**config.mk**
```make
export PLATFORM = asap7
export DESIGN_NAME = vram_burst_writer
export DESIGN_NICKNAME = d
export VERILOG_FILES = /design/src/rtl/vram_burst_writer.sv
export SDC_FILE = /design/constraint.sdc
export NUM_CORES = 1
export LEC_CHECK = 0
export BUFFER_PORTS_ARGS = -buffer_cell BUFx2_ASAP7_75t_R
export CORE_MARGIN = 0.5
export CORE_UTILIZATION = 56
export CORNER = TC
export CTS_CLUSTER_SIZE = 14
export DETAILED_ROUTE_END_ITERATION = 10
export PLACE_DENSITY = 0.87
export SYNTH_ARGS = -nofsm -noshare
export SYNTH_HDL_FRONTEND = slang
export SYNTH_SLANG_ARGS = --single-unit
```
**constraint.sdc**
```tcl
# times in ps, capacitances in fF
create_clock -name clock -period 760 [get_ports clock]
set_input_delay 38 -clock clock [delete_from_list [all_inputs] [get_ports clock]]
set_output_delay 38 -clock clock [all_outputs]
set_load 1 [all_outputs]
```
**src/rtl/vram_burst_writer.sv**
```systemverilog
// vram_burst_writer: drains a first-word-fall-through write FIFO into an
// asynchronous SRAM (CY7C1049-class) using CE-framed, WE-controlled write
// cycles. Each word runs SETUP (1) -> WRITE (WE_CYCLES) -> HOLD (HOLD_CYCLES).
// Up to MAX_BURST words are chained per bus grant without releasing CE.
// All SRAM-facing outputs come straight from flops so the pins never glitch.
module vram_burst_writer #(
  parameter int DATA_W      = 16,
  parameter int ADDR_W      = 19,
  parameter int WE_CYCLES   = 2,
  parameter int HOLD_CYCLES = 1,
  parameter int MAX_BURST   = 4,
  parameter int CNT_W       = 16
) (
  input  logic                  clock,
  input  logic                  reset,
  input  logic [ADDR_W-1:0]     fifo_addr,
  input  logic [DATA_W-1:0]     fifo_data,
  input  logic [DATA_W/8-1:0]   fifo_be,
  input  logic                  empty,
  input  logic                  valid,
  output logic                  fifo_read,
  input  logic                  bus_free,
  output logic [ADDR_W-1:0]     sram_addr,
  output logic [DATA_W-1:0]     dataBusOutput,
  output logic                  data_oe,
  output logic                  writeSignal,
  output logic                  chipEnable,
  output logic [DATA_W/8-1:0]   sram_be_n,
  output logic                  done,
  output logic [CNT_W-1:0]      words_written
);

  localparam int BE_W   = DATA_W / 8;
  localparam int BC_W   = $clog2(MAX_BURST) + 1;
  localparam int CYC_MX = (WE_CYCLES > HOLD_CYCLES) ? WE_CYCLES : HOLD_CYCLES;
  localparam int CC_W   = $clog2(CYC_MX) + 1;

  typedef enum logic [1:0] {
    S_IDLE  = 2'd0,
    S_SETUP = 2'd1,
    S_WRITE = 2'd2,
    S_HOLD  = 2'd3
  } state_t;

  state_t              state_q, state_d;
  logic [CC_W-1:0]     cyc_q, cyc_d;
  logic [BC_W-1:0]     burst_q, burst_d;
  logic [ADDR_W-1:0]   addr_q, addr_d;
  logic [DATA_W-1:0]   data_q, data_d;
  logic [BE_W-1:0]     be_n_q, be_n_d;
  logic                fifo_read_q, fifo_read_d;
  logic                we_n_q, we_n_d;
  logic                ce_n_q, ce_n_d;
  logic                oe_q, oe_d;
  logic                done_q, done_d;
  logic [CNT_W-1:0]    words_q, words_d;
  logic                head_ok;

  assign head_ok = ~empty & valid;

  // Next-state logic: sequence one word at a time and chain words within a burst.
  always_comb begin
    state_d     = state_q;
    cyc_d       = cyc_q;
    burst_d     = burst_q;
    addr_d      = addr_q;
    data_d      = data_q;
    be_n_d      = be_n_q;
    fifo_read_d = 1'b0;
    words_d     = words_q;

    case (state_q)
      S_IDLE: begin
        // bus_free is only consulted here; an in-progress burst is never aborted
        if (head_ok && !bus_free) begin
          addr_d      = fifo_addr;
          data_d      = fifo_data;
          be_n_d      = ~fifo_be;
          fifo_read_d = 1'b1;
          burst_d     = '0;
          state_d     = S_SETUP;
        end else begin
          state_d = S_IDLE;
        end
      end
      S_SETUP: begin
        cyc_d   = '0;
        state_d = S_WRITE;
      end
      S_WRITE: begin
        if (cyc_q == CC_W'(WE_CYCLES - 1)) begin
          cyc_d   = '0;
          state_d = S_HOLD;
        end else begin
          cyc_d = cyc_q + CC_W'(1);
        end
      end
      S_HOLD: begin
        if (cyc_q == CC_W'(HOLD_CYCLES - 1)) begin
          cyc_d   = '0;
          words_d = words_q + CNT_W'(1);
          // chain straight into the next word while CE stays low
          if ((int'(burst_q) + 1 < MAX_BURST) && head_ok) begin
            addr_d      = fifo_addr;
            data_d      = fifo_data;
            be_n_d      = ~fifo_be;
            fifo_read_d = 1'b1;
            burst_d     = burst_q + BC_W'(1);
            state_d     = S_SETUP;
          end else begin
            state_d = S_IDLE;
          end
        end else begin
          cyc_d = cyc_q + CC_W'(1);
        end
      end
      default: begin
        state_d = S_IDLE;
      end
    endcase

    // Pin values are decoded from the next state so they can be registered.
    we_n_d = (state_d != S_WRITE);
    ce_n_d = (state_d == S_IDLE);
    oe_d   = (state_d != S_IDLE);
    done_d = (state_d == S_IDLE);
    if (state_d == S_IDLE) begin
      data_d = '0;
      be_n_d = '1;
    end else begin
      data_d = data_d;
    end
  end

  // State and output registers; reset abandons any word in flight.
  always_ff @(posedge clock) begin
    if (reset) begin
      state_q     <= S_IDLE;
      cyc_q       <= '0;
      burst_q     <= '0;
      addr_q      <= '0;
      data_q      <= '0;
      be_n_q      <= '1;
      fifo_read_q <= 1'b0;
      we_n_q      <= 1'b1;
      ce_n_q      <= 1'b1;
      oe_q        <= 1'b0;
      done_q      <= 1'b1;
      words_q     <= '0;
    end else begin
      state_q     <= state_d;
      cyc_q       <= cyc_d;
      burst_q     <= burst_d;
      addr_q      <= addr_d;
      data_q      <= data_d;
      be_n_q      <= be_n_d;
      fifo_read_q <= fifo_read_d;
      we_n_q      <= we_n_d;
      ce_n_q      <= ce_n_d;
      oe_q        <= oe_d;
      done_q      <= done_d;
      words_q     <= words_d;
    end
  end

  assign fifo_read     = fifo_read_q;
  assign sram_addr     = addr_q;
  assign dataBusOutput = data_q;
  assign data_oe       = oe_q;
  assign writeSignal   = we_n_q;
  assign chipEnable    = ce_n_q;
  assign sram_be_n     = be_n_q;
  assign done          = done_q;
  assign words_written = words_q;

endmodule

```
======== Yosys cells after proc, flatten, opt, wreduce, memory -nomap -nowiden ========
Cells that the tools add are included.
storage, ports and cells
  flip-flop bits (word level) ............. 64
  input bits .............................. 42
  output and inout bits ................... 58
  word-level logic and storage cells ...... 67
operators by class
  $add $sub $neg .......................... 4
  magnitude comparators ................... 1
  equal/unequal tests ..................... 8
  muxes and demuxes ....................... 28
  bitwise operators ....................... 3
  reduce and logical (&&, ||, !) cells .... 12
operator list
  operator                                                                       number
  19-bit 2-to-1 mux                                                              3
  16-bit 2-to-1 mux                                                              3
  19-bit case mux with 2 select lines                                            1
  16-bit case mux with 2 select lines                                            1
  16-bit by 1-bit adder with 16-bit output (second input constant)               1
  2-bit 2-to-1 mux                                                               7
  3-bit 2-to-1 mux                                                               3
  2-bit != test (second input constant)                                          4
  2-bit case mux with 4 select lines                                             1
  2-bit logical NOT                                                              3
  2-bit case mux with 3 select lines                                             1
  3-bit case mux with 2 select lines                                             1
  1-bit 2-to-1 mux                                                               5
  3-bit by 1-bit adder with 4-bit output (second input constant)                 1
  2-bit by 1-bit == test with 1-bit output (second input constant)               2
  2-bit == test (second input constant)                                          2
  4-bit by 3-bit less-than comparator with 1-bit output (second input constant)  1
  2-bit case mux with 2 select lines                                             1
  4-bit AND reduction                                                            1
  2-bit nonzero test                                                             2
  3-bit by 1-bit adder with 3-bit output (second input constant)                 1
  3-bit nonzero test                                                             1
  2-bit by 1-bit adder with 2-bit output (second input constant)                 1
  1-bit logical AND                                                              2
  other kinds (7)                                                                7

======== Longest topological paths before layout ========
  word-level depth ........................ 8
  depth in mapped cells ................... 6
  depth with buffers taken out ............ 4

======== Worst setup path before layout ========
Ideal clock, no wire load.
  kind .................................... register to register
  from .................................... register words_q[2], in the netlist words_written[2]
  to ...................................... register words_q[15], in the netlist words_written[15]
  library setup time ...................... 21.3 ps
  arrival ................................. 248.8 ps
  data required time ...................... 738.7 ps
  path slack .............................. 489.9 ps
  cell stages (with the launch flop) ...... 7
  buffers on the path ..................... 2
  clock period less this slack ............ 270.1 ps
  path through ............................ DFFHQNx1 OR4x1 OR5x1 BUFx6f BUFx12f OR5x1 OAI21x1
between the ends
  cells in the longest elaborated chain, start to end .. 1
RTL lines
  element                                   line  text
  from (decl)                               56    logic [CNT_W-1:0] words_q, words_d;
  from (signal assigned)                    162   words_q <= words_d;
  16-bit by 1-bit adder with 16-bit output  101   words_d = words_q + CNT_W'(1);
Every way passes these cells.
A chain may end at the register's enable or synchronous reset.

======== Worst setup path in the final report ========
  from .................................... register state_q[1]
  to ...................................... register addr_q[9], in the netlist sram_addr[9]
between the ends
  cells in the longest elaborated chain, start to end .. 3
  elaborated cells between the ends (all ways) .. 8
  those cells by class .................... 4 x eq/ne; 1 x mux; 3 x reduce/logical
RTL lines
  element                                                               line  text
  from (decl)                                                           45    state_t state_q, state_d;
  from (signal assigned)                                                151   state_q <= state_d;
  2-bit == test / 2-bit logical NOT (equally long branches)             72    case (state_q)
  2-bit != test (no line) / 2-bit nonzero test (equally long branches)  --
  4-bit AND reduction (no line)                                         --
  to (signal assigned)                                                  154   addr_q <= addr_d;
  to (decl)                                                             48    logic [ADDR_W-1:0] addr_q, addr_d;
Parallel ways exist; a longest one is shown, timed or not.

==> flow_metrics.env <==
export IMPL_insertion_delay_ps=61
export IMPL_synth_seq_area_share_pct=45.0
export IMPL_synth_common_cells="INVx1 (66), DFFHQNx1 (64), NOR2x1 (25)"
export IMPL_ys_warn_count=1
export IMPL_sw_frac_of_total_pct=26.6
export IMPL_overflow=0
export IMPL_crit_type="flip-flop to flip-flop"
export IMPL_syn_cell_area_um2=41.4
export IMPL_drt_total_wl_um=787
export IMPL_endpoint_kind="flip-flop"
export IMPL_synthFlopType="DFFHQNx1"
export IMPL_status="finished, final reports clean"
export IMPL_drive_above_1_share_pct=43.1
export IMPL_nets=469
export IMPL_start_util_pct=58.0
export IMPL_max_freq_mhz=2960
export IMPL_period_minus_slack_ps=338
export IMPL_dpl_hpwl_um=530
export IMPL_drt_iter0_markers=74
export IMPL_rrSetupSlack_ps=422
export IMPL_wl_m4_um=70
export IMPL_cts_tree="built"
export IMPL_setup_viol=0
export IMPL_p_seq_share_pct=56.0
export IMPL_track_usage_pct=10.8
export IMPL_synthMostInstantiatedCell="INVx1"
export IMPL_slowest_stage="AO32x1"
export IMPL_power_density_nw_per_um2=3540
export IMPL_fillCellCount=343
export IMPL_drv_slew=0
export IMPL_cap_violations=0
export IMPL_die_h_um=9.60
export IMPL_hold_slack_ps=2.81
export IMPL_slew_headroom_pct=33.9
export IMPL_cts_resized=0
export IMPL_synth_cell_type_count=31
export IMPL_syn_inst=303
export IMPL_crit_chain="INVx1, AND4x2, AO32x1, AOI221x1"
export IMPL_r2r_start="state_q[1]"
export IMPL_ant_nets=0
export IMPL_yosys_area_top_type="DFFHQNx1"
export IMPL_via_per_inst=6.49
export IMPL_portBuffers=99
export IMPL_cts_sinks=64
export IMPL_cts_root_buf="BUFx2"
export IMPL_comb_power_share_pct=11.8
export IMPL_n_antenna_cell=0
export IMPL_dr_pass1_iters=2
export IMPL_die_x_um=9.60
export IMPL_startpoint="state_q[1]"
export IMPL_setup_tns_ps=0
export IMPL_synth_top_area_share_pct=45.0
export IMPL_worstSetupStartpointType="flip-flop"
export IMPL_hold_viol_final=0
export IMPL_area_delta_synth_final_pct=27.1
export IMPL_critPathArrivalTime_ps=390
export IMPL_core_area_um2=71.4
export IMPL_synth_area_per_cell_um2=0.137
export IMPL_die_area_um2=92.2
export IMPL_wl_m2_um=283
export IMPL_rsz0062_at_grt="no"
export IMPL_multi_input_area_um2=18.1
export IMPL_pwr_share_clk_pct=32.2
export IMPL_p_int_uw=137
export IMPL_synth_area_top_cells="DFFHQNx1 (45%), AOI221x1 (9.4%), INVx1 (7.0%), NOR2x1 (5.3%), AO32x1 (4.8%)"
export IMPL_cts_clk_slew_worst_paths_ps=33
export IMPL_dp_cells=443
export IMPL_peakVddDrop_mv=1.21
export IMPL_slowest_delay_ps=105
export IMPL_synth_async_sr_flop_share_pct=0
export IMPL_required_ps=812
export IMPL_tightest_slew_ps=212
export IMPL_grt_pass1_vias=3094
export IMPL_placed_area_um2=48.6
export IMPL_cts_max_level=3
export IMPL_dr_wl_m3_um=382
export IMPL_hp_class="input pin to flip-flop"
export IMPL_power_switching_uw=49.7
export IMPL_grt_max_degree=40
export IMPL_register_area_um2=18.7
export IMPL_gp_congestion=0.525
export IMPL_wl_per_cell_um=1.59
export IMPL_finalNonFillerCells=494
export IMPL_row_count=31
export IMPL_hold_path_startpoint="fifo_addr[1]"
export IMPL_stdcell_area_um2=52.7
export IMPL_io_pins=100
export IMPL_vias=3205
export IMPL_fin_skew_ps=5.90
export IMPL_numCtsBuffers=9
export IMPL_route_detailed_drc=0
export IMPL_leakagePower_nw=46.3
export IMPL_min_period_over_period_pct=44.5
export IMPL_grt_pass1_wl_mm=1.28
export IMPL_clock_path_buffers=2
export IMPL_synth_seq_cells=64
export IMPL_cp_max_fo=19
export IMPL_syn_nets=345
## through the flow
stage               utilization, %  power, mW  worst slack (ps)
global route                  73.8      0.192               410
global placement              68.1      0.127               391
CTS                           73.0      0.186               428
floorplan                        -      0.121               490
finish                        73.8      0.187               422
detailed placement            68.1      0.128               389
## sequential cells by signal (all words and copies together), names as in the netlist
signal / cells
fifo_read: 1
state_q: 2
sram_addr: 19
burst_q: 3
sram_be_n: 2
dataBusOutput: 16
words_written: 16
writeSignal: 1
data_oe: 1
done: 1
cyc_q: 2
## layout make-up
| type | instances | area share, % |
|---|---|---|
| clock buffers | 12 | 1.99 |
| clock inverters | 4 | 0.609 |
| inverters | 66 | 5.48 |
| multi-input cells | 152 | 34.3 |
| flip-flops and latches | 64 | 35.4 |
| well taps | 62 | 3.43 |
| repair buffers | 134 | 18.8 |
## kinds of logic (layout without fill, tap and decap cells)
family / count (synthesis) / in the layout / synth area share, %
flip-flops: 64 / 64 / 45.0
buffers and inverters: 87 / 216 / 11.4
XOR/XNOR: 3 / 3 / 1.16
AO/OA/AOI/OAI: 70 / 70 / 23.9
AND/OR/NAND/NOR: 79 / 79 / 18.5
## cell usage in the layout, fill, tap and decap left out, drive strengths merged, types with 3 or more instances in the layout
cell / instances
BUF: 146
INV: 70
DFFHQN: 64
NOR2: 25
AOI221: 19
AO32: 17
OR2: 9
OAI21: 9
OA21: 8
AND2: 7
AND5: 6
AO21: 6
OR3: 6
OR4: 6
OR5: 6
AND3: 5
AND4: 4
XNOR2: 3
NOR3: 3
OA211: 3
## routing by layer
metal  global-route usage [%]  share of wire [%]
M2                       24.0                 36
M3                       20.7                 49
M4                       3.84                8.9
M5                       4.52                6.5
M6                          0                  0
M7                          0                  0
## power groups by stage
stage          sequential, mW  clock (mW)  combinational (mW)
6_report                0.105      0.0602              0.0219
5_1_grt                 0.105      0.0639              0.0230
4_1_cts                 0.105      0.0602              0.0212
3_5_place_dp            0.109           0              0.0187
3_3_place_gp            0.109           0              0.0185
2_1_floorplan           0.109           0              0.0123
## final timing paths
check	endpoint	cells after the start
max	sram_addr[9]	4
min	sram_addr[1]	3
max reg2reg	sram_addr[9]	4
min reg2reg	burst_q[1]	1
## critical path, delay by kind of cell, from the launching register on
family | cells | cell delay (ps)
DFF | 1 | 89
buffers and inverters | 1 | 33
and+or+nand+nor | 1 | 55
AOI/OAI and AO/OA | 2 | 144
## timing repair
action,4_1_cts,5_1_grt
hold buffers,29,5
endpoints found under the hold margin,29,5
setup buffers,0,0
(Power assumes the default switching activity.)
